This design was run with a modified .lib file in place of the original IHP SG13G2 PDK's. Gate delays, capacitances and power were changed (see the excerpt below), so these are not the results of the original IHP SG13G2. The PDK's .lef, .gds and wire RC files are unchanged.

[src/rtl/fetch_pkg.sv]
// -----------------------------------------------------------------------------
// fetch_pkg
// Shared constants and types for the PC / fetch-queue front end: default
// reset PC and redirect vectors, kernel-bit position, the nop encoding and the
// redirect-cause enumeration used by the next-PC priority mux.
// Ports: none (package).
// -----------------------------------------------------------------------------
package fetch_pkg;

  localparam int unsigned XLEN_DEF = 32;
  localparam int unsigned KBIT     = XLEN_DEF - 1;

  localparam logic [XLEN_DEF-1:0] RESET_PC_DEF = 32'h0000_0004;
  localparam logic [XLEN_DEF-1:0] EXC_VEC_DEF  = 32'h8000_0008;
  localparam logic [XLEN_DEF-1:0] IRQ_VEC_DEF  = 32'h8000_0004;

  localparam logic [31:0] NOP = 32'h0000_0000;

  // Which source, if any, steers the PC this cycle (highest priority first).
  typedef enum logic [1:0] {
    CAUSE_NONE = 2'd0,
    CAUSE_EXC  = 2'd1,
    CAUSE_IRQ  = 2'd2,
    CAUSE_BR   = 2'd3
  } redir_cause_t;

endpackage

[src/rtl/pc_fetch_queue_if.sv]
// -----------------------------------------------------------------------------
// pc_fetch_queue_if
// Bundles the instruction-memory port, redirect inputs and the decode-side
// valid/ready handshake of pc_fetch_queue.
//   master : the fetch unit (drives if_pc, id_*, fq_count, kernel)
//   slave  : the surroundings (imem data, redirects, decode ready)
// -----------------------------------------------------------------------------
interface pc_fetch_queue_if #(
  parameter int unsigned XLEN  = 32,
  parameter int unsigned DEPTH = 4
);
  localparam int unsigned CNT_W = $clog2(DEPTH) + 1;

  logic [XLEN-1:0]  if_pc;
  logic [31:0]      if_inst;
  logic             exc_req;
  logic             irq_req;
  logic             redir_valid;
  logic [XLEN-1:0]  redir_pc;
  logic             redir_user;
  logic             id_ready;
  logic             id_valid;
  logic [31:0]      id_inst;
  logic [XLEN-1:0]  id_pc4;
  logic [CNT_W-1:0] fq_count;
  logic             kernel;

  modport master (
    output if_pc, id_valid, id_inst, id_pc4, fq_count, kernel,
    input  if_inst, exc_req, irq_req, redir_valid, redir_pc, redir_user, id_ready
  );

  modport slave (
    input  if_pc, id_valid, id_inst, id_pc4, fq_count, kernel,
    output if_inst, exc_req, irq_req, redir_valid, redir_pc, redir_user, id_ready
  );

endinterface

[src/rtl/fetch_queue.sv]
// -----------------------------------------------------------------------------
// fetch_queue
// DEPTH-entry circular buffer of W-bit words with push, pop and flush.
//   clk, reset : clock, synchronous active-high reset
//   i_flush    : drop all entries (wins over push/pop)
//   i_push     : enqueue i_wdata (accepted when not full or popping)
//   i_pop      : dequeue head (ignored when empty)
//   o_rdata    : current head entry
//   o_count    : occupancy, 0..DEPTH
//   o_empty    : occupancy is zero
//   o_full     : occupancy equals DEPTH
// -----------------------------------------------------------------------------
module fetch_queue #(
  parameter int unsigned DEPTH = 4,
  parameter int unsigned W     = 64
) (
  input  logic                   clk,
  input  logic                   reset,
  input  logic                   i_flush,
  input  logic                   i_push,
  input  logic                   i_pop,
  input  logic [W-1:0]           i_wdata,
  output logic [W-1:0]           o_rdata,
  output logic [$clog2(DEPTH):0] o_count,
  output logic                   o_empty,
  output logic                   o_full
);

  localparam int unsigned PTR_W = $clog2(DEPTH);
  localparam int unsigned CNT_W = PTR_W + 1;

  logic [W-1:0]     r_mem [DEPTH];
  logic [PTR_W-1:0] r_wr_ptr;
  logic [PTR_W-1:0] r_rd_ptr;
  logic [CNT_W-1:0] r_count;

  logic w_do_push;
  logic w_do_pop;

  assign o_empty = (r_count == '0);
  assign o_full  = (r_count == CNT_W'(DEPTH));

  // A full queue still accepts a push when the head leaves in the same cycle.
  assign w_do_pop  = i_pop & ~o_empty;
  assign w_do_push = i_push & (~o_full | w_do_pop);

  // Pointers and occupancy; power-of-two depth makes the pointers wrap naturally.
  always_ff @(posedge clk) begin
    if (reset || i_flush) begin
      r_wr_ptr <= '0;
      r_rd_ptr <= '0;
      r_count  <= '0;
    end else begin
      if (w_do_push) r_wr_ptr <= r_wr_ptr + PTR_W'(1);
      if (w_do_pop)  r_rd_ptr <= r_rd_ptr + PTR_W'(1);
      case ({w_do_push, w_do_pop})
        2'b10:   r_count <= r_count + CNT_W'(1);
        2'b01:   r_count <= r_count - CNT_W'(1);
        default: r_count <= r_count;
      endcase
    end
  end

  // Storage; contents need no reset since occupancy gates every read.
  always_ff @(posedge clk) begin
    if (!reset && !i_flush && w_do_push) r_mem[r_wr_ptr] <= i_wdata;
  end

  assign o_rdata = r_mem[r_rd_ptr];
  assign o_count = r_count;

endmodule

[src/rtl/pc_fetch_queue.sv]
// -----------------------------------------------------------------------------
// pc_fetch_queue
// Fetch PC generator plus a DEPTH-entry instruction queue feeding decode over
// a valid/ready handshake. Exception, interrupt and branch/jump redirects
// flush the queue; the kernel bit (PC[XLEN-1]) is carried across sequential
// fetch and branch redirects.
//   clk, reset : clock, synchronous active-high reset
//   bus        : pc_fetch_queue_if.master
//                if_pc/if_inst   combinational imem read
//                exc_req, irq_req, redir_valid/redir_pc/redir_user  redirects
//                id_ready/id_valid/id_inst/id_pc4  decode handshake
//                fq_count        queue occupancy
//                kernel          if_pc[XLEN-1]
// Build option: FQ_BYPASS_EN -- when the queue is empty, a fetched word goes
// straight into the ID registers (1-cycle fetch-to-decode); otherwise every
// word passes through the queue (2 cycles).
// -----------------------------------------------------------------------------
module pc_fetch_queue
  import fetch_pkg::*;
#(
  parameter int unsigned     XLEN     = 32,
  parameter int unsigned     DEPTH    = 4,
  parameter int unsigned     IDX_W    = 8,
  parameter logic [XLEN-1:0] RESET_PC = XLEN'(RESET_PC_DEF),
  parameter logic [XLEN-1:0] EXC_VEC  = XLEN'(EXC_VEC_DEF),
  parameter logic [XLEN-1:0] IRQ_VEC  = XLEN'(IRQ_VEC_DEF)
) (
  input  logic              clk,
  input  logic              reset,
  pc_fetch_queue_if.master  bus
);

  localparam int unsigned CNT_W = $clog2(DEPTH) + 1;
  localparam int unsigned QW    = 32 + XLEN;

`ifdef FQ_BYPASS_EN
  localparam bit BYPASS = 1'b1;
`else
  localparam bit BYPASS = 1'b0;
`endif

  logic [XLEN-1:0]  r_pc;
  logic             r_id_valid;
  logic [31:0]      r_id_inst;
  logic [XLEN-1:0]  r_id_pc4;

  logic [XLEN-1:0]  w_pc_nxt;
  logic             w_id_valid_nxt;
  logic [31:0]      w_id_inst_nxt;
  logic [XLEN-1:0]  w_id_pc4_nxt;

  logic             w_kernel;
  logic             w_irq_take;
  redir_cause_t     w_cause;
  logic [XLEN-1:0]  w_redir_tgt;
  logic [IDX_W-1:0] w_idx_inc;
  logic [XLEN-1:0]  w_pc4;

  logic             w_pop;
  logic             w_push;
  logic             w_bypass;
  logic             w_q_push;
  logic             w_q_pop;
  logic             w_q_flush;
  logic [QW-1:0]    w_q_rdata;
  logic [CNT_W-1:0] w_q_count;
  logic             w_q_empty;
  logic             w_q_full;

  assign w_kernel   = r_pc[XLEN-1];
  assign w_irq_take = bus.irq_req & ~w_kernel;

  // Sequential successor: only the instruction index advances, wrapping in place.
  assign w_idx_inc = r_pc[IDX_W+1:2] + IDX_W'(1);
  assign w_pc4     = {r_pc[XLEN-1:IDX_W+2], w_idx_inc, r_pc[1:0]};

  // Redirect cause, exception first.
  always_comb begin
    w_cause = CAUSE_NONE;
    if (bus.exc_req)          w_cause = CAUSE_EXC;
    else if (w_irq_take)      w_cause = CAUSE_IRQ;
    else if (bus.redir_valid) w_cause = CAUSE_BR;
  end

  // Redirect target; branches keep the current kernel bit unless told to drop it.
  always_comb begin
    w_redir_tgt = {(bus.redir_user ? 1'b0 : w_kernel), bus.redir_pc[XLEN-2:0]};
    case (w_cause)
      CAUSE_EXC: w_redir_tgt = EXC_VEC;
      CAUSE_IRQ: w_redir_tgt = IRQ_VEC;
      default:   ;
    endcase
  end

  // Handshake terms for the no-redirect case.
  assign w_pop    = bus.id_ready | ~r_id_valid;
  assign w_push   = (w_q_count < CNT_W'(DEPTH)) | (w_pop & ~w_q_empty);
  assign w_bypass = BYPASS & w_q_empty & w_pop & w_push;

  // Next PC, queue controls and ID register contents.
  always_comb begin
    w_pc_nxt       = r_pc;
    w_id_valid_nxt = r_id_valid;
    w_id_inst_nxt  = r_id_inst;
    w_id_pc4_nxt   = r_id_pc4;
    w_q_push       = 1'b0;
    w_q_pop        = 1'b0;
    w_q_flush      = 1'b0;
    if (w_cause != CAUSE_NONE) begin
      w_pc_nxt       = w_redir_tgt;
      w_q_flush      = 1'b1;
      w_id_valid_nxt = 1'b0;
      w_id_inst_nxt  = NOP;
      w_id_pc4_nxt   = '0;
    end else begin
      if (w_push) begin
        w_pc_nxt = w_pc4;
        w_q_push = ~w_bypass;
      end
      if (w_pop) begin
        if (!w_q_empty) begin
          w_q_pop        = 1'b1;
          w_id_valid_nxt = 1'b1;
          w_id_inst_nxt  = w_q_rdata[QW-1:XLEN];
          w_id_pc4_nxt   = w_q_rdata[XLEN-1:0];
        end else if (w_bypass) begin
          w_id_valid_nxt = 1'b1;
          w_id_inst_nxt  = bus.if_inst;
          w_id_pc4_nxt   = w_pc4;
        end else begin
          w_id_valid_nxt = 1'b0;
          w_id_inst_nxt  = NOP;
        end
      end
    end
  end

  // PC and ID registers.
  always_ff @(posedge clk) begin
    if (reset) begin
      r_pc       <= RESET_PC;
      r_id_valid <= 1'b0;
      r_id_inst  <= NOP;
      r_id_pc4   <= '0;
    end else begin
      r_pc       <= w_pc_nxt;
      r_id_valid <= w_id_valid_nxt;
      r_id_inst  <= w_id_inst_nxt;
      r_id_pc4   <= w_id_pc4_nxt;
    end
  end

  fetch_queue #(
    .DEPTH (DEPTH),
    .W     (QW)
  ) u_fetch_queue (
    .clk     (clk),
    .reset   (reset),
    .i_flush (w_q_flush),
    .i_push  (w_q_push),
    .i_pop   (w_q_pop),
    .i_wdata ({bus.if_inst, w_pc4}),
    .o_rdata (w_q_rdata),
    .o_count (w_q_count),
    .o_empty (w_q_empty),
    .o_full  (w_q_full)
  );

  assign bus.if_pc    = r_pc;
  assign bus.kernel   = w_kernel;
  assign bus.id_valid = r_id_valid;
  assign bus.id_inst  = r_id_inst;
  assign bus.id_pc4   = r_id_pc4;
  assign bus.fq_count = w_q_count;

  // Occupancy already encodes fullness; the flag is kept for observability.
  logic w_unused;
  assign w_unused = w_q_full;

endmodule
[src/flat_wrapper.sv]
// flat-port wrapper written by rule: the top's interface ports become plain ports
module pc_fetch_queue_flat import fetch_pkg::*;
#(
  parameter int unsigned     XLEN     = 32,
  parameter int unsigned     DEPTH    = 4,
  parameter int unsigned     IDX_W    = 8,
  parameter logic [XLEN-1:0] RESET_PC = XLEN'(RESET_PC_DEF),
  parameter logic [XLEN-1:0] EXC_VEC  = XLEN'(EXC_VEC_DEF),
  parameter logic [XLEN-1:0] IRQ_VEC  = XLEN'(IRQ_VEC_DEF)
)
  (clk, reset, bus_if_pc, bus_id_valid, bus_id_inst, bus_id_pc4, bus_fq_count, bus_kernel, bus_if_inst, bus_exc_req, bus_irq_req, bus_redir_valid, bus_redir_pc, bus_redir_user, bus_id_ready);
  pc_fetch_queue_if #(.XLEN(XLEN), .DEPTH(DEPTH)) bus_i ();
  input  logic clk;
  input  logic reset;
  output wire logic [$bits(bus_i.if_pc)-1:0] bus_if_pc;
  output wire logic [$bits(bus_i.id_valid)-1:0] bus_id_valid;
  output wire logic [$bits(bus_i.id_inst)-1:0] bus_id_inst;
  output wire logic [$bits(bus_i.id_pc4)-1:0] bus_id_pc4;
  output wire logic [$bits(bus_i.fq_count)-1:0] bus_fq_count;
  output wire logic [$bits(bus_i.kernel)-1:0] bus_kernel;
  input wire logic [$bits(bus_i.if_inst)-1:0] bus_if_inst;
  input wire logic [$bits(bus_i.exc_req)-1:0] bus_exc_req;
  input wire logic [$bits(bus_i.irq_req)-1:0] bus_irq_req;
  input wire logic [$bits(bus_i.redir_valid)-1:0] bus_redir_valid;
  input wire logic [$bits(bus_i.redir_pc)-1:0] bus_redir_pc;
  input wire logic [$bits(bus_i.redir_user)-1:0] bus_redir_user;
  input wire logic [$bits(bus_i.id_ready)-1:0] bus_id_ready;
  assign bus_if_pc = bus_i.if_pc;
  assign bus_id_valid = bus_i.id_valid;
  assign bus_id_inst = bus_i.id_inst;
  assign bus_id_pc4 = bus_i.id_pc4;
  assign bus_fq_count = bus_i.fq_count;
  assign bus_kernel = bus_i.kernel;
  assign bus_i.if_inst = bus_if_inst;
  assign bus_i.exc_req = bus_exc_req;
  assign bus_i.irq_req = bus_irq_req;
  assign bus_i.redir_valid = bus_redir_valid;
  assign bus_i.redir_pc = bus_redir_pc;
  assign bus_i.redir_user = bus_redir_user;
  assign bus_i.id_ready = bus_id_ready;
  pc_fetch_queue #(.XLEN(XLEN), .DEPTH(DEPTH), .IDX_W(IDX_W), .RESET_PC(RESET_PC), .EXC_VEC(EXC_VEC), .IRQ_VEC(IRQ_VEC)) u_core (.clk(clk), .reset(reset), .bus(bus_i));
endmodule
[config.mk]
export PLATFORM = ihp-sg13g2
export DESIGN_NAME = pc_fetch_queue_flat
export DESIGN_NICKNAME = d
export VERILOG_FILES = /design/src/rtl/fetch_pkg.sv /design/src/rtl/pc_fetch_queue_if.sv /design/src/rtl/fetch_queue.sv /design/src/rtl/pc_fetch_queue.sv /design/src/flat_wrapper.sv
export SDC_FILE = /design/constraint.sdc
export NUM_CORES = 1
export LEC_CHECK = 0
export BUFFER_PORTS_ARGS = -buffer_cell sg13g2_buf_4
export CAP_MARGIN = 40
export CORE_ASPECT_RATIO = 0.75
export CORE_MARGIN = 22
export CORE_UTILIZATION = 45
export CTS_BUF_LIST = sg13g2_buf_4 sg13g2_buf_8 sg13g2_buf_16
export CTS_CLUSTER_DIAMETER = 150
export DETAILED_ROUTE_END_ITERATION = 16
export GPL_TIMING_DRIVEN = 0
export LIB_FILES = /design/modified/sg13g2_stdcell_typ_1p20V_25C.lib
export PLACE_DENSITY = 0.66
export SLEW_MARGIN = 20
export SYNTH_ARGS = -nofsm -noshare
export SYNTH_HDL_FRONTEND = slang
export SYNTH_SLANG_ARGS = --single-unit
[constraint.sdc]
create_clock -name clk -period 1.7 [get_ports clk]
set_clock_uncertainty 0.2 [all_clocks]
set_input_delay 0.255 -clock clk [delete_from_list [all_inputs] [get_ports clk]]
set_output_delay 0.255 -clock clk [all_outputs]
set_load 0.05 [all_outputs]
[ihp-sg13g2_excerpts/config.mk]
# Excerpt of ihp-sg13g2/config.mk
# The design's config.mk overrides what is set with ?=.
export DONT_USE_CELLS += \
sg13g2_lgcp_1 \
sg13g2_sighold \
sg13g2_slgcp_1 \
sg13g2_dfrbp_2
export IO_PLACER_V ?= Metal2
export IO_PLACER_H ?= Metal3
export CORE_MARGIN ?= 17.5
export PLACE_DENSITY ?= 0.65
export MIN_ROUTING_LAYER    ?= Metal2
export MAX_ROUTING_LAYER    ?= Metal5
[ihp-sg13g2_excerpts/tech.lef]
# Excerpt of ihp-sg13g2/lef/sg13g2_tech.lef
LAYER Metal1
  TYPE ROUTING ;
  DIRECTION HORIZONTAL ;
  PITCH 0.42 ;
  WIDTH 0.16 ;
END Metal1
LAYER Metal2
  TYPE ROUTING ;
  DIRECTION VERTICAL ;
  PITCH 0.48 ;
  WIDTH 0.20 ;
END Metal2
LAYER Metal3
  TYPE ROUTING ;
  DIRECTION HORIZONTAL ;
  PITCH 0.42 ;
  WIDTH 0.20 ;
END Metal3
LAYER Metal4
  TYPE ROUTING ;
  DIRECTION VERTICAL ;
  PITCH 0.48 ;
  WIDTH 0.20 ;
END Metal4
LAYER Metal5
  TYPE ROUTING ;
  DIRECTION HORIZONTAL ;
  PITCH 0.42 ;
  WIDTH 0.20 ;
END Metal5
# Excerpt of ihp-sg13g2/lef/sg13g2_stdcell.lef
SITE CoreSite
  CLASS CORE ;
  SIZE 0.48 BY 3.78 ;
END CoreSite
[ihp-sg13g2_excerpts/setRC.tcl]
# Excerpt of ihp-sg13g2/setRC.tcl
# Resistance in kohm and capacitance in pF, per um of wire. Final timing uses extracted values instead.
set_layer_rc -layer Metal2 -resistance 2.53519E-03 -capacitance 1.69121E-04
set_layer_rc -layer Metal3 -resistance 1.54329E-03 -capacitance 1.82832E-04
set_layer_rc -layer Metal4 -resistance 6.31424E-04 -capacitance 1.66454E-04
set_layer_rc -layer Metal5 -resistance 6.84051E-04 -capacitance 8.57431E-05
set_wire_rc -signal -resistance 2.07259E-03 -capacitance 1.73072E-04
set_wire_rc -clock -resistance 2.48603E-03 -capacitance 1.44812E-04
[ihp-sg13g2_excerpts/modified/cells.lib]
/* modified .lib (not the original values) */
/* Excerpt of the modified library that the flow read. Cells: for some kinds of gate, the type with
   the most total area after synthesis of run 1. It also covers part of the worst setup path after
   synthesis of run 1. Delay tables are given for some arcs of that path, cut to the rows and
   columns near its slews and loads. Of an arc's conditions, only those that set its delay on the
   path are kept. Further tables are examples, with their first few index points only. Other cells,
   attributes and tables are omitted. */
/* /design/modified/sg13g2_stdcell_typ_1p20V_25C.lib (modified) */
library (sg13g2_stdcell_typ_1p20V_25C) {
  delay_model : table_lookup;
  capacitive_load_unit (1,pf);
  leakage_power_unit : "1pW";
  time_unit : "1ns";
  voltage_unit : "1V";
  nom_voltage : 1.2;
  power_lut_template (POWER_7x7ds1) {
    variable_1 : input_transition_time;
    variable_2 : total_output_net_capacitance;
  }
  lu_table_template (TIMING_DELAY_7x7ds1) {
    variable_1 : input_net_transition;
    variable_2 : total_output_net_capacitance;
  }
  power_lut_template (passive_POWER_7x1ds1) {
    variable_1 : input_transition_time;
  }
  cell (sg13g2_a22oi_1) {
    area : 10.8486;
    cell_leakage_power : 187.468;
    pin (Y) {
      direction : "output";
      function : "!((A1*A2)+(B1*B2))";
      timing () {
        related_pin : "A1";
        timing_sense : negative_unate;
        timing_type : combinational;
        cell_rise (TIMING_DELAY_7x7ds1) {
          index_1 ("0.0186, 0.0966");
          index_2 ("0.001, 0.0234, 0.039");
          values ( \
            "0.0486678, 0.166995, 0.248167", \
            "0.0738252, 0.19697, 0.278478" \
          );
        }
      }
      internal_power () {
        related_pin : "B2";
        rise_power (POWER_7x7ds1) {
          index_1 ("0.0186, 0.0966, 0.174");
          index_2 ("0.001, 0.0234, 0.039");
          values ( \
            "0.00459166, 0.00502524, 0.00500431", \
            "0.00412178, 0.00462402, 0.00473122", \
            "0.00421477, 0.00458957, 0.00457443" \
          );
        }
      }
    }
    pin (A1) {
      direction : "input";
      capacitance : 0.00341397;
      rise_capacitance : 0.00338863;
      fall_capacitance : 0.00343932;
    }
    pin (A2) {
      direction : "input";
      capacitance : 0.00340526;
      rise_capacitance : 0.00346177;
      fall_capacitance : 0.00334876;
    }
    pin (B1) {
      direction : "input";
      capacitance : 0.00334166;
      rise_capacitance : 0.00349256;
      fall_capacitance : 0.00319077;
    }
    pin (B2) {
      direction : "input";
      capacitance : 0.00331693;
      rise_capacitance : 0.00338667;
      fall_capacitance : 0.0032472;
    }
  }
  cell (sg13g2_and2_1) {
    area : 9.072;
    cell_leakage_power : 306.87;
    pin (X) {
      direction : "output";
      function : "(A*B)";
      timing () {
        related_pin : "A";
        timing_sense : positive_unate;
        timing_type : combinational;
        cell_rise (TIMING_DELAY_7x7ds1) {
          index_1 ("0.0186, 0.0966, 0.174");
          index_2 ("0.001, 0.0234");
          values ( \
            "0.0629826, 0.128328", \
            "0.0935628, 0.159833", \
            "0.11363, 0.180685" \
          );
        }
      }
    }
    pin (A) {
      direction : "input";
      capacitance : 0.00223745;
      rise_capacitance : 0.00223905;
      fall_capacitance : 0.00223585;
    }
    pin (B) {
      direction : "input";
      capacitance : 0.00223179;
      rise_capacitance : 0.00227876;
      fall_capacitance : 0.00218481;
    }
  }
  cell (sg13g2_buf_16) {
    area : 45.36;
    pin (X) {
      direction : "output";
      function : "A";
      timing () {
        related_pin : "A";
        timing_sense : positive_unate;
        timing_type : combinational;
        cell_rise (TIMING_DELAY_7x7ds1) {
          index_1 ("0.0186, 0.0966");
          index_2 ("0.001, 0.3744, 0.624");
          values ( \
            "0.051492, 0.119547, 0.160083", \
            "0.0861212, 0.155274, 0.195724" \
          );
        }
      }
    }
    pin (A) {
      direction : "input";
      capacitance : 0.0173909;
      rise_capacitance : 0.0176825;
      fall_capacitance : 0.0170993;
    }
  }
  cell (sg13g2_buf_8) {
    area : 23.5872;
    cell_leakage_power : 775.813;
    pin (X) {
      direction : "output";
      function : "A";
      timing () {
        related_pin : "A";
        timing_sense : positive_unate;
        timing_type : combinational;
        cell_rise (TIMING_DELAY_7x7ds1) {
          index_1 ("0.0966, 0.174, 0.3294");
          index_2 ("0.001, 0.1872");
          values ( \
            "0.0861842, 0.154279", \
            "0.108814, 0.178716", \
            "0.141536, 0.215544" \
          );
        }
        cell_fall (TIMING_DELAY_7x7ds1) {
          index_1 ("0.0186, 0.0966");
          index_2 ("0.001, 0.1872");
          values ( \
            "0.0579975, 0.118297", \
            "0.0921822, 0.153595" \
          );
        }
      }
    }
    pin (A) {
      direction : "input";
      capacitance : 0.0087371;
      rise_capacitance : 0.00888303;
      fall_capacitance : 0.00859117;
    }
  }
  cell (sg13g2_dfrbpq_1) {
    area : 48.9888;
    cell_leakage_power : 592.199;
    pin (Q) {
      direction : "output";
      function : "IQ";
      timing () {
        related_pin : "CLK";
        timing_sense : non_unate;
        timing_type : rising_edge;
        cell_rise (TIMING_DELAY_7x7ds1) {
          index_1 ("0.0186, 0.0966");
          index_2 ("0.039, 0.0648");
          values ( \
            "0.259575, 0.330007", \
            "0.297071, 0.367153" \
          );
        }
      }
    }
    pin (CLK) {
      direction : "input";
      capacitance : 0.0026312;
      rise_capacitance : 0.00282088;
      fall_capacitance : 0.00240989;
      internal_power () {
        rise_power (passive_POWER_7x1ds1) {
          index_1 ("0.0186, 0.0966");
          values ( \
            "0.0106049, 0.0102341" \
          );
        }
      }
    }
    pin (D) {
      direction : "input";
      capacitance : 0.00134864;
      rise_capacitance : 0.00133905;
      fall_capacitance : 0.00135823;
    }
    pin (RESET_B) {
      direction : "input";
      capacitance : 0.00483233;
      rise_capacitance : 0.00484176;
      fall_capacitance : 0.00482446;
    }
    ff (IQ,IQN) {
      clear : "RESET_B'";
      clocked_on : "CLK";
      next_state : "D";
    }
  }
  cell (sg13g2_inv_1) {
    area : 5.4432;
    cell_leakage_power : 88.8345;
    pin (Y) {
      direction : "output";
      function : "!(A)";
      timing () {
        related_pin : "A";
        timing_sense : negative_unate;
        timing_type : combinational;
        cell_rise (TIMING_DELAY_7x7ds1) {
          index_1 ("0.0186, 0.0966");
          index_2 ("0.001, 0.0234");
          values ( \
            "0.0232381, 0.0959335", \
            "0.0450117, 0.143938" \
          );
        }
      }
    }
    pin (A) {
      direction : "input";
      capacitance : 0.00217926;
      rise_capacitance : 0.00221859;
      fall_capacitance : 0.00213994;
    }
  }
  cell (sg13g2_mux2_1) {
    area : 18.144;
    cell_leakage_power : 423.703;
    pin (X) {
      direction : "output";
      function : "(!S*A0)+(S*A1)";
      timing () {
        related_pin : "S";
        timing_sense : negative_unate;
        timing_type : combinational;
        when : "(A0 * !A1)";
        cell_fall (TIMING_DELAY_7x7ds1) {
          index_1 ("0.0186, 0.0966");
          index_2 ("0.001, 0.0234");
          values ( \
            "0.0956388, 0.141232", \
            "0.118674, 0.164218" \
          );
        }
      }
      internal_power () {
        related_pin : "S";
        rise_power (POWER_7x7ds1) {
          index_1 ("0.0186, 0.0966");
          index_2 ("0.001, 0.0234, 0.039");
          values ( \
            "0.00943984, 0.00983566, 0.00986426", \
            "0.00934485, 0.0097206, 0.00978134" \
          );
        }
      }
    }
    pin (A0) {
      direction : "input";
      capacitance : 0.00314202;
      rise_capacitance : 0.00319;
      fall_capacitance : 0.00309403;
    }
    pin (A1) {
      direction : "input";
      capacitance : 0.00325961;
      rise_capacitance : 0.0033074;
      fall_capacitance : 0.00321182;
    }
    pin (S) {
      direction : "input";
      capacitance : 0.00570685;
      rise_capacitance : 0.00575915;
      fall_capacitance : 0.00565455;
    }
  }
  cell (sg13g2_nand2_1) {
    area : 7.2576;
    cell_leakage_power : 120.243;
    pin (Y) {
      direction : "output";
      function : "!(A*B)";
    }
    pin (A) {
      direction : "input";
      capacitance : 0.00251076;
      rise_capacitance : 0.00254705;
      fall_capacitance : 0.00247447;
    }
    pin (B) {
      direction : "input";
      capacitance : 0.00259096;
      rise_capacitance : 0.00269355;
      fall_capacitance : 0.00248837;
    }
  }
  cell (sg13g2_nand2b_2) {
    area : 14.5152;
    pin (Y) {
      direction : "output";
      function : "!(!A_N*B)";
      timing () {
        related_pin : "A_N";
        timing_sense : positive_unate;
        timing_type : combinational;
        cell_rise (TIMING_DELAY_7x7ds1) {
          index_1 ("0.0186, 0.0966, 0.174");
          index_2 ("0.001, 0.0468");
          values ( \
            "0.0740114, 0.148491", \
            "0.116972, 0.192136", \
            "0.145997, 0.222395" \
          );
        }
      }
    }
    pin (A_N) {
      direction : "input";
      capacitance : 0.00191372;
      rise_capacitance : 0.00194192;
      fall_capacitance : 0.00188553;
    }
    pin (B) {
      direction : "input";
      capacitance : 0.00488562;
      rise_capacitance : 0.00496629;
      fall_capacitance : 0.00480496;
    }
  }
  cell (sg13g2_nor2_1) {
    area : 7.2576;
    cell_leakage_power : 195.699;
    pin (Y) {
      direction : "output";
      function : "!(A+B)";
    }
    pin (A) {
      direction : "input";
      capacitance : 0.00231092;
      rise_capacitance : 0.00228926;
      fall_capacitance : 0.00233258;
    }
    pin (B) {
      direction : "input";
      capacitance : 0.00221849;
      rise_capacitance : 0.00227451;
      fall_capacitance : 0.00216246;
    }
  }
  cell (sg13g2_nor3_2) {
    area : 16.3296;
    pin (Y) {
      direction : "output";
      function : "!(A+B+C)";
      timing () {
        related_pin : "B";
        timing_sense : negative_unate;
        timing_type : combinational;
        cell_rise (TIMING_DELAY_7x7ds1) {
          index_1 ("0.0186, 0.0966, 0.174");
          index_2 ("0.001, 0.0468");
          values ( \
            "0.0731082, 0.304416", \
            "0.100845, 0.337291", \
            "0.1173, 0.366883" \
          );
        }
      }
    }
    pin (A) {
      direction : "input";
      capacitance : 0.00437736;
      rise_capacitance : 0.00432737;
      fall_capacitance : 0.00442736;
    }
    pin (B) {
      direction : "input";
      capacitance : 0.00437137;
      rise_capacitance : 0.00437011;
      fall_capacitance : 0.00437261;
    }
    pin (C) {
      direction : "input";
      capacitance : 0.00423461;
      rise_capacitance : 0.00436479;
      fall_capacitance : 0.00410441;
    }
  }
  cell (sg13g2_o21ai_1) {
    area : 9.072;
    cell_leakage_power : 157.034;
    pin (Y) {
      direction : "output";
      function : "!((A1+A2)*B1)";
      timing () {
        related_pin : "A1";
        timing_sense : negative_unate;
        timing_type : combinational;
        cell_rise (TIMING_DELAY_7x7ds1) {
          index_1 ("0.0186, 0.0966");
          index_2 ("0.001, 0.0234, 0.039");
          values ( \
            "0.0574837, 0.192319, 0.284646", \
            "0.0819995, 0.220188, 0.312758" \
          );
        }
      }
    }
    pin (A1) {
      direction : "input";
      capacitance : 0.00330412;
      rise_capacitance : 0.0033949;
      fall_capacitance : 0.00321334;
    }
    pin (A2) {
      direction : "input";
      capacitance : 0.00327379;
      rise_capacitance : 0.00345699;
      fall_capacitance : 0.00309059;
    }
    pin (B1) {
      direction : "input";
      capacitance : 0.00314544;
      rise_capacitance : 0.00323363;
      fall_capacitance : 0.00305725;
    }
  }
  cell (sg13g2_or2_1) {
    area : 9.072;
    cell_leakage_power : 216.003;
    pin (X) {
      direction : "output";
      function : "(A+B)";
      timing () {
        related_pin : "A";
        timing_sense : positive_unate;
        timing_type : combinational;
        cell_rise (TIMING_DELAY_7x7ds1) {
          index_1 ("0.0186, 0.0966");
          index_2 ("0.001, 0.0234");
          values ( \
            "0.0434024, 0.0942026", \
            "0.0720184, 0.123222" \
          );
        }
      }
    }
    pin (A) {
      direction : "input";
      capacitance : 0.00244406;
      rise_capacitance : 0.00243471;
      fall_capacitance : 0.00245341;
    }
    pin (B) {
      direction : "input";
      capacitance : 0.00227415;
      rise_capacitance : 0.00232547;
      fall_capacitance : 0.00222282;
    }
  }
  cell (sg13g2_tiehi) {
    area : 7.2576;
    cell_leakage_power : 69.0987;
    pin (L_HI) {
      direction : "output";
      function : "1";
    }
  }
  cell (sg13g2_xnor2_1) {
    area : 14.5152;
    cell_leakage_power : 280.464;
    pin (Y) {
      direction : "output";
      function : "!(A^B)";
      timing () {
        related_pin : "A";
        timing_sense : non_unate;
        timing_type : combinational;
        cell_rise (TIMING_DELAY_7x7ds1) {
          index_1 ("0.0186, 0.0966");
          index_2 ("0.001, 0.0234");
          values ( \
            "0.0571159, 0.195736", \
            "0.0860347, 0.229512" \
          );
        }
      }
    }
    pin (A) {
      direction : "input";
      capacitance : 0.00517205;
      rise_capacitance : 0.00520258;
      fall_capacitance : 0.00514151;
    }
    pin (B) {
      direction : "input";
      capacitance : 0.00468125;
      rise_capacitance : 0.00470084;
      fall_capacitance : 0.00466165;
    }
  }
}
The following results are with the modified .lib, not the original.
## Use of the excerpt's cells after synthesis of run 1

Instances and area:

| library cell | number | area (µm²) |
|---|---|---|
| dfrbpq_1 | 362 | 17733.9 |
| mux2_1 | 257 | 4663.0 |
| a22oi_1 | 59 | 640.1 |
| buf_8 | 23 | 542.5 |
| nand2_1 | 73 | 529.8 |
| nor2_1 | 39 | 283.0 |
| buf_16 | 6 | 272.2 |
| inv_1 | 30 | 163.3 |
| xnor2_1 | 9 | 130.6 |
| o21ai_1 | 12 | 108.9 |
| and2_1 | 4 | 36.3 |
| nor3_2 | 1 | 16.3 |
| nand2b_2 | 1 | 14.5 |
| or2_1 | 1 | 9.1 |
| tiehi | 1 | 7.3 |
| types not in the excerpt (19) | 221 | 3875.6 |
| total | 1099 | 29026.4 |

## Slew, load and delay along the worst setup path after synthesis of run 1

No wires, ideal clock.

| launch | value |
|---|---|
| path kind | flip-flop to flip-flop |
| clock arrival at the launching flip-flop | 0.0000 ns |

Arc by arc:

| library cell | arc | transitions | input slew (ns) | load (pF) | cell delay (ns) |
|---|---|---|---|---|---|
| dfrbpq_1 | CLK to Q | rise to rise | 0.0000 | 0.0612 | 0.3114 |
| buf_8 | A to X | rise to rise | 0.2496 | 0.0234 | 0.1334 |
| nand2b_2 | A_N to Y | rise to rise | 0.0330 | 0.0132 | 0.1018 |
| nand3_1 | B to Y | rise to fall | 0.0489 | 0.0036 | 0.0868 |
| buf_4 | A to X | fall to fall | 0.0638 | 0.0208 | 0.0901 |
| buf_8 | A to X | fall to fall | 0.0296 | 0.0250 | 0.0706 |
| nor3_2 | B to Y | fall to rise | 0.0233 | 0.0089 | 0.1146 |
| buf_8 | A to X | rise to rise | 0.1142 | 0.1291 | 0.1385 |
| buf_16 | A to X | rise to rise | 0.0722 | 0.0576 | 0.0857 |
| mux2_1 | S to X | rise to fall | 0.0280 | 0.0014 | 0.0992 |

| at the end point | value |
|---|---|
| data arrival time | 1.2320 ns |
| required time | 1.3831 ns |
| slack | 0.1511 ns |

The following results are with the modified .lib, not the original.
==> run_results.csv, run 1 <==
group,metric,value,unit
status,status,"finished, final reports clean",
logic_synthesis,syn_area,29000,um^2
routing,num_vias,9875,
sta,slew_viol_final,0,
pwr,switching_share,14.3,%
grt,antenna_found_initial,0,
routing,wl,56.6,mm
sta,setup_viol,0,
critical_path,max_stage_delay,180,ps
sta,hold-worst-slack,60.0,ps
sta,drv_fanout,0,
critical_path,crit_path_end_kind,"flop",
critical_path,crit_fanout,8,
layout,drive_gt1_share,18.4,%
die,io-pin-count,172,
pwr,internal-power,18.6,mW
cts,tritoncts,"done",
critical_path,required,1630,ps
grt,grt_pass1_wl,84.9,mm
pwr,cellPowerDensity,559,nW/um^2
sta,rsz0062_at_grt,"false",
placement,routabilityCongestion,0.516,
critical_path,cp.arrival,1530,ps
grt,grt_pass1_vias,11100,
placement,place_area,34600,um^2
grt,grt_max_degree,9,
routing,wl_metal2,28.1,mm
critical_path,path_delay_family,"buffers and inverters",
hold_path,hp-class,"input pin to flop",
pwr,net-switching-power,3.09,mW
grt,grt_use_total,8.35,%
cts,cts_root_buf,"buf_16",
grt,grt-ovfl-total,0,
routing,dr.pass1.iters,4,
layout,n_antenna_cell,0,
sta,timing.final.ws_setup,103,ps
die,fp-row-count,58,
routing,detail-route-antenna-nets,0,
logic_synthesis,synth_cells,1099,
layout,final_cells,1823,
cts,h-tree-depth,3,
layout,fin_util,60.3,%
job,drv_cap,0,
layout,nNetsFinal,1893,
cts,clk_latency,250,ps
logic_synthesis,avgSynthCellArea,26.4,um^2
sta,final.period_utilization,94.0,%
pwr,pwr-share-seq,54.6,%
die,die_h,264,um
placement,place_ws,-859,ps
routing,drt_iter0_markers,263,
routing,dr_wl_metal4,524,um
cts,clk_pin_slew,20,ps
placement,placed_cells,1698,
critical_path,cp_common_cell,"buf_8",
pwr,ir_worst_vdd,10.8,mV
layout,post-route-cell-area,38700,um^2
pwr,power,21.6,mW
die,core-area,64200,um^2
pwr,p_leak,2310,nW
die,dieArea,89000,um^2
placement,numPortBuffers,168,
die,initial_core_util,45.2,%
critical_path,crit_chain,"buf_8 -> nand2b_2 -> nand3_1 -> buf_4 -> buf_8 -> buf_8 -> nor3_2 -> buf_8 -> buf_16 -> buf_16 -> buf_8 -> mux2_1",
critical_path,crit_path_start_kind,"flop",
sta,slew_headroom,81.7,%
critical_path,cp_num_buf_inv,8,
pwr,p_comb_share,5.5,%
routing,wire_per_inst,31.1,um
routing,via_per_inst,5.42,
cts,numCtsBuffers,55,
sta,tightest_slew,460,ps
die,taps,0,
pwr,p_clk_share,39.9,%
cts,numClockSinks,362,
sta,fmax,626,MHz
critical_path,path_class,"flop to flop",
critical_path,critPathSlowestCell,"dfrbpq_2",
cts,clockBufferDepth,3,
sta,finalSetupTns,0,ps
logic_synthesis,synth-seq-cells,362,
die,die_x,337,um
logic_synthesis,yosysSeqAreaShare,61.1,%
placement,dpl.hpwl,43.0,mm
sta,min_period,1600,ps
routing,route.metal3.wl,28.0,mm
sta,final_hold_viol_count,0,
layout,syn_to_final_growth,33.3,%
routing,route.detailed.drc,0,
logic_synthesis,ys.warnings.count,1,
logic_synthesis,synth_cell_types,34,
==> routing by layer <==
layer   vias to the layer above  share of wire [%]  track usage (%)
Metal1                     5390                  -                -
Metal2                     4431                 50             18.5
Metal3                       54                 49             15.1
Metal4                        0               0.93                0
Metal5                        -                  0                0
==> path summary, 6_finish.rpt <==
kind                                                                   from                                          end  slack (ps)  depth (start not counted)
worst max-delay path                      u_core.bus.if_pc[31]$_SDFFE_PP0P_  u_core.u_fetch_queue.r_mem[1][25]$_DFFE_PP_         100                         12
worst min register to register  u_core.u_fetch_queue.r_mem[0][30]$_DFFE_PP_  u_core.u_fetch_queue.r_mem[0][30]$_DFFE_PP_          80                          1
worst min-delay path                                        bus_redir_valid             u_core.bus.if_pc[2]$_SDFFE_PP1P_          60                          3
worst max register to register            u_core.bus.if_pc[31]$_SDFFE_PP0P_  u_core.u_fetch_queue.r_mem[1][25]$_DFFE_PP_         100                         12
==> final cells by class <==
type	count	area (um^2)
Timing Repair Buffer	306	4430
Inverter	31	174
Buffer	106	1430
Sequential cell	362	17700
Clock buffer	57	2590
Multi-Input combinational cell	598	9710
Tie cell	362	2630
Fill cell	3059	25500
Clock inverter	1	18.1
==> flip-flops by register name (all words and copies together), names as in the netlist, named ones only <==
register / count
u_core.u_fetch_queue.o_count: 3
u_core.u_fetch_queue.r_mem: 256
u_core.u_fetch_queue.r_wr_ptr: 2
u_core.bus.if_pc: 32
u_core.bus.id_valid: 1
u_core.u_fetch_queue.r_rd_ptr: 2
u_core.bus.id_inst: 32
u_core.bus.id_pc4: 32
==> repair_timing <==
action / CTS / global route
hold buffers: 64 / 0
resized for setup: 77 / 21
endpoints found under the setup margin: 310 / 249
setup buffers: 2 / 2
pin swaps: 2 / 2
hold endpoints to repair: 160 / 0
==> kinds of logic after synthesis <==
kind of cell              after synthesis  share of synthesized area, %
buffers and inverters                 138                          5.54
and+or+nand+nor                       148                          4.20
other                                   1                        0.0250
DFF                                   362                          61.1
muxes                                 321                          24.5
xor gates and xnor gates               11                         0.550
AOI/OAI and AO/OA                     118                          4.12
==> worst reg2reg max path, stage delays in order (launching register included) <==
cell	delay, ps
dfrbpq_2	180
buf_8	80
nand2b_2	100
nand3_1	90
buf_4	100
buf_8	70
buf_8	80
nor3_2	120
buf_8	110
buf_16	80
buf_16	70
buf_8	80
mux2_1	110
==> synthesized netlist by cell type <==
master / number / share of area [%]
dfrbpq_1: 362 / 61
mux2_1: 257 / 16
nand2_1: 73 / 1.8
mux4_1: 64 / 8.4
a22oi_1: 59 / 2.2
buf_1: 58 / 1.5
a21oi_1: 43 / 1.3
nor2_1: 39 / 0.98
inv_1: 30 / 0.56
buf_8: 23 / 1.9
buf_2: 17 / 0.53
o21ai_1: 12 / 0.38
xnor2_1: 9 / 0.45
buf_16: 6 / 0.94
nand3_1: 6 / 0.19
nor3_1: 5 / 0.16
a221oi_1: 4 / 0.20
and2_1: 4 / 0.13
buf_4: 3 / 0.15
nand2b_1: 3 / 0.094
nand3b_1: 3 / 0.13
nand4_1: 3 / 0.11
nor4_2: 3 / 0.23
nor2b_1: 2 / 0.063
xor2_1: 2 / 0.10
and3_1: 1 / 0.044
and4_1: 1 / 0.050
inv_4: 1 / 0.038
nand2b_2: 1 / 0.050
nor2_2: 1 / 0.038
nor3_2: 1 / 0.056
nor4_1: 1 / 0.038
or2_1: 1 / 0.031
tiehi: 1 / 0.025
==> power groups by stage <==
stage,sequential (mW),clock [mW],combinational (mW)
final,11.8,8.65,1.18
after global routing,11.8,9.02,1.28
after CTS,11.8,8.74,1.17
after detailed placement,11.9,0,1.04
after global placement,11.9,0,1.00
after floorplan,11.9,0,0.715
==> placed cells by master (no fill, tap or decap), types with 30 or more instances in the layout <==
cell / synthesis / layout
mux2_1: 257 / 257
buf_2: 17 / 34
nor2_1: 39 / 38
dlygate4sd3_1: 0 / 64
tiehi: 1 / 362
a21oi_1: 43 / 43
nand2_1: 73 / 73
mux4_1: 64 / 64
dfrbpq_1: 362 / 361
buf_4: 3 / 189
a22oi_1: 59 / 59
buf_8: 23 / 36
inv_1: 30 / 30
buf_1: 58 / 82
buf_16: 6 / 64
(Power assumes the default switching activity.)
==> inputs of run 2 (changes only) <==
- HOLD_SLACK_MARGIN: not set -> 0.15
- SKIP_CTS_REPAIR_TIMING: not set -> 1
The following results are with the modified .lib, not the original.
==> run 2 against run 1 <==
Effect of this change: the flow now finishes with violations (hold timing); worst setup slack worse by 28 ps; final area grew 12%; via count rose by 13%; clock-buffer cell count unchanged; fmax decreased by 1.7%; sequential power is essentially flat; largest power group unchanged; highest routed layer unchanged.
==> run_results.csv, run 2 (synthesis results as in run 1) <==
group,metric,value,unit
status,status,"finished, violations left",
status,failed_checks,"hold timing",
critical_path,crit_path_end_kind,"flop",
cts,tritoncts,"done",
hold_path,min_to,"u_core.bus.if_pc[6]$_SDFFE_PP0P_",
die,initial_core_util,45.2,%
layout,n_antenna_cell,0,
grt,antenna_found_initial,0,
pwr,net-switching-power,3.19,mW
layout,final_cells,2116,
sta,fmax,615,MHz
grt,grt-ovfl-total,0,
sta,final_hold_viol_count,1,
layout,mostFrequentLayoutCells,"tiehi, dfrbpq_1, dlygate4sd3_1",
sta,setup_viol,0,
critical_path,critPathSlowestCell,"dfrbpq_2",
layout,drive_gt1_share,15.9,%
routing,route.detailed.drc,0,
hold_path,hp-class,"input pin to flop",
sta,final.period_utilization,95.6,%
cts,clk_latency,250,ps
layout,final_common_cell,"tiehi",
hold_path,holdPathStages,2,
cts,h-tree-depth,3,
critical_path,cp_common_cell,"buf_8",
critical_path,r2r_end,"u_core.u_fetch_queue.r_mem[1][25]$_DFFE_PP_",
critical_path,cp.arrival,1560,ps
pwr,ir_worst_vdd,11.2,mV
placement,place_area,34600,um^2
die,core-area,64200,um^2
routing,detail-route-antenna-nets,0,
cts,cts_root_buf,"buf_16",
layout,post-route-cell-area,43400,um^2
pwr,cellPowerDensity,512,nW/um^2
grt,grt_pass1_wl,83.3,mm
die,fp-row-count,58,
placement,routabilityCongestion,0.516,
hold_path,hold_path_startpoint,"reset",
job,drv_cap,0,
critical_path,reg2regPathDepth,12,
die,io-pin-count,172,
layout,top_register,"u_core.u_fetch_queue.r_mem",
routing,dr.pass1.iters,4,
critical_path,required,1630,ps
routing,num_vias,11200,
layout,syn_to_final_growth,49.7,%
layout,largest_register_ff_count,256,
pwr,p_clk_share,39.0,%
routing,via_per_inst,5.27,
routing,wl,62.1,mm
critical_path,crit_path_start_kind,"flop",
cts,clk_pin_slew,20,ps
pwr,pwr-share-seq,53.0,%
sta,drv_fanout,0,
sta,tightest_slew,489,ps
critical_path,r2r_slack,70,ps
critical_path,crit_fanout,8,
pwr,p_comb_share,8.0,%
critical_path,reg2reg_from,"u_core.bus.if_pc[31]$_SDFFE_PP0P_",
routing,drt_iter0_markers,302,
die,die_h,264,um
pwr,switching_share,14.3,%
grt,grt_pass1_vias,10900,
cts,numClockSinks,362,
critical_path,crit_chain,"buf_8 -> nand2b_2 -> nand3_1 -> buf_4 -> buf_8 -> buf_8 -> nor3_2 -> buf_8 -> buf_16 -> buf_16 -> buf_8 -> mux2_1",
cts,clockBufferDepth,3,
grt,grt_use_total,8.20,%
placement,dpl.hpwl,43.0,mm
sta,slew_headroom,80.5,%
critical_path,max_stage_delay,190,ps
pwr,p_leak,2070,nW
routing,wire_per_inst,29.4,um
critical_path,path_class,"flop to flop",
die,taps,0,
sta,hold-worst-slack,-14.0,ps
pwr,internal-power,19.1,mW
layout,nNetsFinal,2186,
sta,slew_viol_final,0,
placement,placed_cells,1698,
cts,numCtsBuffers,55,
sta,min_period,1630,ps
placement,numPortBuffers,168,
grt,grt_max_degree,9,
die,dieArea,89000,um^2
sta,finalSetupTns,0,ps
die,die_x,337,um
run 2: changes by cell type in the layout (fill, tap and decap cells not counted):
cell	before	now
dlygate4sd3_1	64	353
buf_1	82	85
buf_4	189	191
buf_8	36	35
nor2b_1	1	2
nor2b_2	1	0
run 2: cell type report:
type,instances,area [um^2]
buffer,106,1440
clock buffer,57,2590
clock inverter,1,18.1
fill,2792,20700
inverter,31,174
multi-input combinational,598,9700
sequential,362,17700
tie,362,2630
timing repair buffer,599,9170
run 2: stage by stage:
step / worst slack [ps] / util, % / power [mW]
2_1_floorplan: 151 / - / 12.6
3_3_place_gp: -95.7 / 53.1 / 12.9
3_5_place_dp: -859 / 53.9 / 12.9
4_1_cts: -864 / 57.9 / 21.6
5_1_grt: -5.24 / 67.7 / 22.8
6_report: 74.4 / 67.7 / 22.3
run 2: power by group through the flow:
stage               Combinational (mW)  Sequential [mW]  Clock, mW
floorplan                        0.715             11.9          0
global placement                  1.00             11.9          0
detailed placement                1.04             11.9          0
CTS                               1.05             11.8       8.74
global route                      1.91             11.8       9.03
finish                            1.79             11.8       8.68
run 2: how the worst max path moves through the flow:
stage                                           start                                     endpoint  slack [ps]
finish              u_core.bus.if_pc[31]$_SDFFE_PP0P_  u_core.u_fetch_queue.r_mem[1][25]$_DFFE_PP_          70
global route        u_core.bus.if_pc[31]$_SDFFE_PP0P_  u_core.u_fetch_queue.r_mem[1][25]$_DFFE_PP_          -5
CTS                 u_core.bus.if_pc[31]$_SDFFE_PP0P_  u_core.u_fetch_queue.r_mem[1][27]$_DFFE_PP_        -860
global placement                          bus_irq_req            u_core.bus.if_pc[17]$_SDFFE_PP0P_        -100
floorplan           u_core.bus.if_pc[31]$_SDFFE_PP0P_   u_core.u_fetch_queue.r_mem[1][3]$_DFFE_PP_         150
detailed placement                    bus_redir_valid  u_core.u_fetch_queue.r_mem[1][14]$_DFFE_PP_        -860
run 2: critical path, delay by kind of cell, from the launching register on:
kind | cells | cell delay, ps
DFF | 1 | 190
and+or+nand+nor | 3 | 340
muxes | 1 | 120
buffers and inverters | 8 | 670
run 2: per-layer routing:
layer   global-route usage [%]  up-vias  wire length (um)
Metal1                       -     5991                 -
Metal2                    18.0     5104             32100
Metal3                    15.0       65             29700
Metal4                       0        0               345
Metal5                       0        -                 0
==> inputs of run 3 (changes only) <==
- HOLD_SLACK_MARGIN: 0.15 -> not set
The following results are with the modified .lib, not the original.
==> run 3 against run 2 <==
Effect of this change: the flow now finishes without violations; total power is 2.8% lower; via count is 12% lower; worst setup slack better by 25 ps; cell count is 14% lower; largest cell class unchanged.
==> run_results.csv, run 3 (synthesis results as in run 1) <==
group,metric,value,unit
status,status,"finished, final reports clean",
pwr,p_comb_share,5.5,%
cts,tritoncts,"done",
hold_path,hp-class,"input pin to flop",
grt,grt_pass1_vias,10900,
critical_path,worstSetupEndpoint,"u_core.u_fetch_queue.r_mem[1][25]$_DFFE_PP_",
grt,metal3_usage,15.0,%
placement,numPortBuffers,168,
die,die_h,264,um
grt,grt-ovfl-total,0,
critical_path,crit_chain,"buf_8 -> nand2b_2 -> nand3_1 -> buf_4 -> buf_8 -> buf_8 -> nor3_2 -> buf_8 -> buf_16 -> buf_16 -> buf_8 -> mux2_1",
critical_path,crit_path_end_kind,"flop",
cts,clk_latency,250,ps
routing,num_vias,9872,
cts,cts_root_buf,"buf_16",
critical_path,required,1630,ps
job,drv_cap,0,
critical_path,path_class,"flop to flop",
routing,wl_metal2,28.4,mm
critical_path,r2r_end,"u_core.u_fetch_queue.r_mem[1][25]$_DFFE_PP_",
die,initial_core_util,45.2,%
sta,final.period_utilization,94.1,%
routing,route.metal3.wl,28.0,mm
layout,final_common_cell,"tiehi",
layout,nFillCells,3064,
cts,numCtsBuffers,55,
routing,detail-route-antenna-nets,0,
sta,rsz0062_at_grt,"false",
critical_path,r2r_slack,100,ps
die,core-area,64200,um^2
sta,tightest_slew,489,ps
pwr,pwr-share-seq,54.6,%
layout,mostFrequentLayoutCells,"tiehi, dfrbpq_1, mux2_1",
die,die_x,337,um
layout,n_antenna_cell,0,
sta,min_period,1600,ps
pwr,cellPowerDensity,559,nW/um^2
critical_path,cp.arrival,1530,ps
routing,dr.pass1.iters,4,
pwr,power,21.6,mW
die,fp-row-count,58,
pwr,p_leak,2300,nW
grt,grtUsagemetal4,0,%
critical_path,reg2regPathDepth,12,
critical_path,crit_fanout,8,
pwr,switching_share,14.3,%
cts,clockBufferDepth,3,
critical_path,critPathSlowestCell,"dfrbpq_2",
cts,numClockSinks,362,
grt,grt_max_degree,9,
layout,register_area,17700,um^2
grt,grt_pass1_wl,83.3,mm
grt,grt_use_metal2,18.0,%
cts,h-tree-depth,3,
sta,drv_fanout,0,
layout,top_register,"u_core.u_fetch_queue.r_mem",
sta,final_hold_viol_count,0,
critical_path,critical_path.startpoint,"u_core.bus.if_pc[31]$_SDFFE_PP0P_",
layout,largest_register_ff_count,256,
critical_path,crit_path_start_kind,"flop",
routing,drt_iter0_markers,266,
routing,dr_wl_metal4,197,um
layout,syn_to_final_growth,33.4,%
critical_path,cp_num_buf_inv,8,
routing,route.detailed.drc,0,
layout,drive_gt1_share,18.4,%
critical_path,cp_common_cell,"buf_8",
die,io-pin-count,172,
sta,slew_headroom,80.5,%
die,dieArea,89000,um^2
critical_path,crit_cells,12,
sta,setup_viol,0,
sta,fmax,625,MHz
placement,place_ws,-859,ps
critical_path,path_delay_family,"buffers and inverters",
layout,nNetsFinal,1897,
cts,clk_pin_slew,20,ps
routing,via_per_inst,5.40,
critical_path,reg2reg_from,"u_core.bus.if_pc[31]$_SDFFE_PP0P_",
critical_path,max_stage_delay,190,ps
pwr,net-switching-power,3.09,mW
routing,wl,56.6,mm
pwr,p_clk_share,39.9,%
pwr,ir_worst_vdd,10.7,mV
die,taps,0,
layout,multi_input_area,9700,um^2
grt,antenna_found_initial,0,
grt,grt_use_total,8.20,%
placement,dpl.hpwl,43.0,mm
pwr,internal-power,18.6,mW
grt,grt-busiest-layer,"Metal2",
placement,routabilityCongestion,0.516,
routing,wire_per_inst,31.0,um
sta,slew_viol_final,0,
sta,timing.final.ws_setup,99.8,ps
[run 3: changes by cell type in the layout (fill, tap and decap cells not counted), sizes merged]
cell,change
dlygate4sd3,-289
[run 3: how the worst min path moves through the flow]
stage | to | cells after the start | from
detailed placement | u_core.u_fetch_queue.r_mem[0][48]$_DFFE_PP_ | 1 | u_core.u_fetch_queue.r_mem[0][48]$_DFFE_PP_
global placement | u_core.u_fetch_queue.r_mem[1][26]$_DFFE_PP_ | 1 | u_core.u_fetch_queue.r_mem[1][26]$_DFFE_PP_
floorplan | u_core.u_fetch_queue.r_mem[1][10]$_DFFE_PP_ | 1 | u_core.u_fetch_queue.r_mem[1][10]$_DFFE_PP_
global route | u_core.bus.if_pc[3]$_SDFFE_PP0P_ | 4 | reset
CTS | u_core.bus.if_pc[21]$_SDFFE_PP0P_ | 3 | bus_redir_pc[21]
finish | u_core.bus.if_pc[2]$_SDFFE_PP1P_ | 3 | bus_redir_valid
[run 3: worst register-to-register path, stage by stage (launching register included)]
cell,delay (ps)
dfrbpq_2,190
buf_8,70
nand2b_2,100
nand3_1,100
buf_4,100
buf_8,70
buf_8,80
nor3_2,130
buf_8,110
buf_16,80
buf_16,70
buf_8,80
mux2_1,110
[run 3: layout make-up]
class / instances / area share (%)
Sequential cell: 362 / 45.8
Multi-Input combinational cell: 598 / 25.1
Timing Repair Buffer: 310 / 11.5
Tie cell: 362 / 6.78
Clock buffer: 57 / 6.68
Buffer: 106 / 3.71
Inverter: 31 / 0.450
Clock inverter: 1 / 0.0468
[run 3: per-stage QoR]
stage          TNS (ps)  instances  hold WS (ps)  util [%]  area, um^2
2_1_floorplan         0       1460          62.4         -       31600
4_1_cts         -113620       1756         -83.9      57.9       37200
3_3_place_gp      -1420       1628          70.0      53.1       34100
3_5_place_dp    -127510       1698          71.0      53.9       34600
6_report              0       1827          58.5      60.3       38700
5_1_grt               0       1827          34.3      60.3       38700
[run 3: power by group through the flow]
stage	Sequential (mW)	Combinational, mW	Clock (mW)
final	11.8	1.18	8.65
after global routing	11.8	1.28	9.02
after CTS	11.8	1.05	8.74
after detailed placement	11.9	1.04	0
after global placement	11.9	1.00	0
after floorplan	11.9	0.715	0
[run 3: layer usage]
metal	up-vias	part of all wire, %
Metal1	5399	-
Metal2	4430	50
Metal3	43	49
Metal4	0	0.35
Metal5	-	0
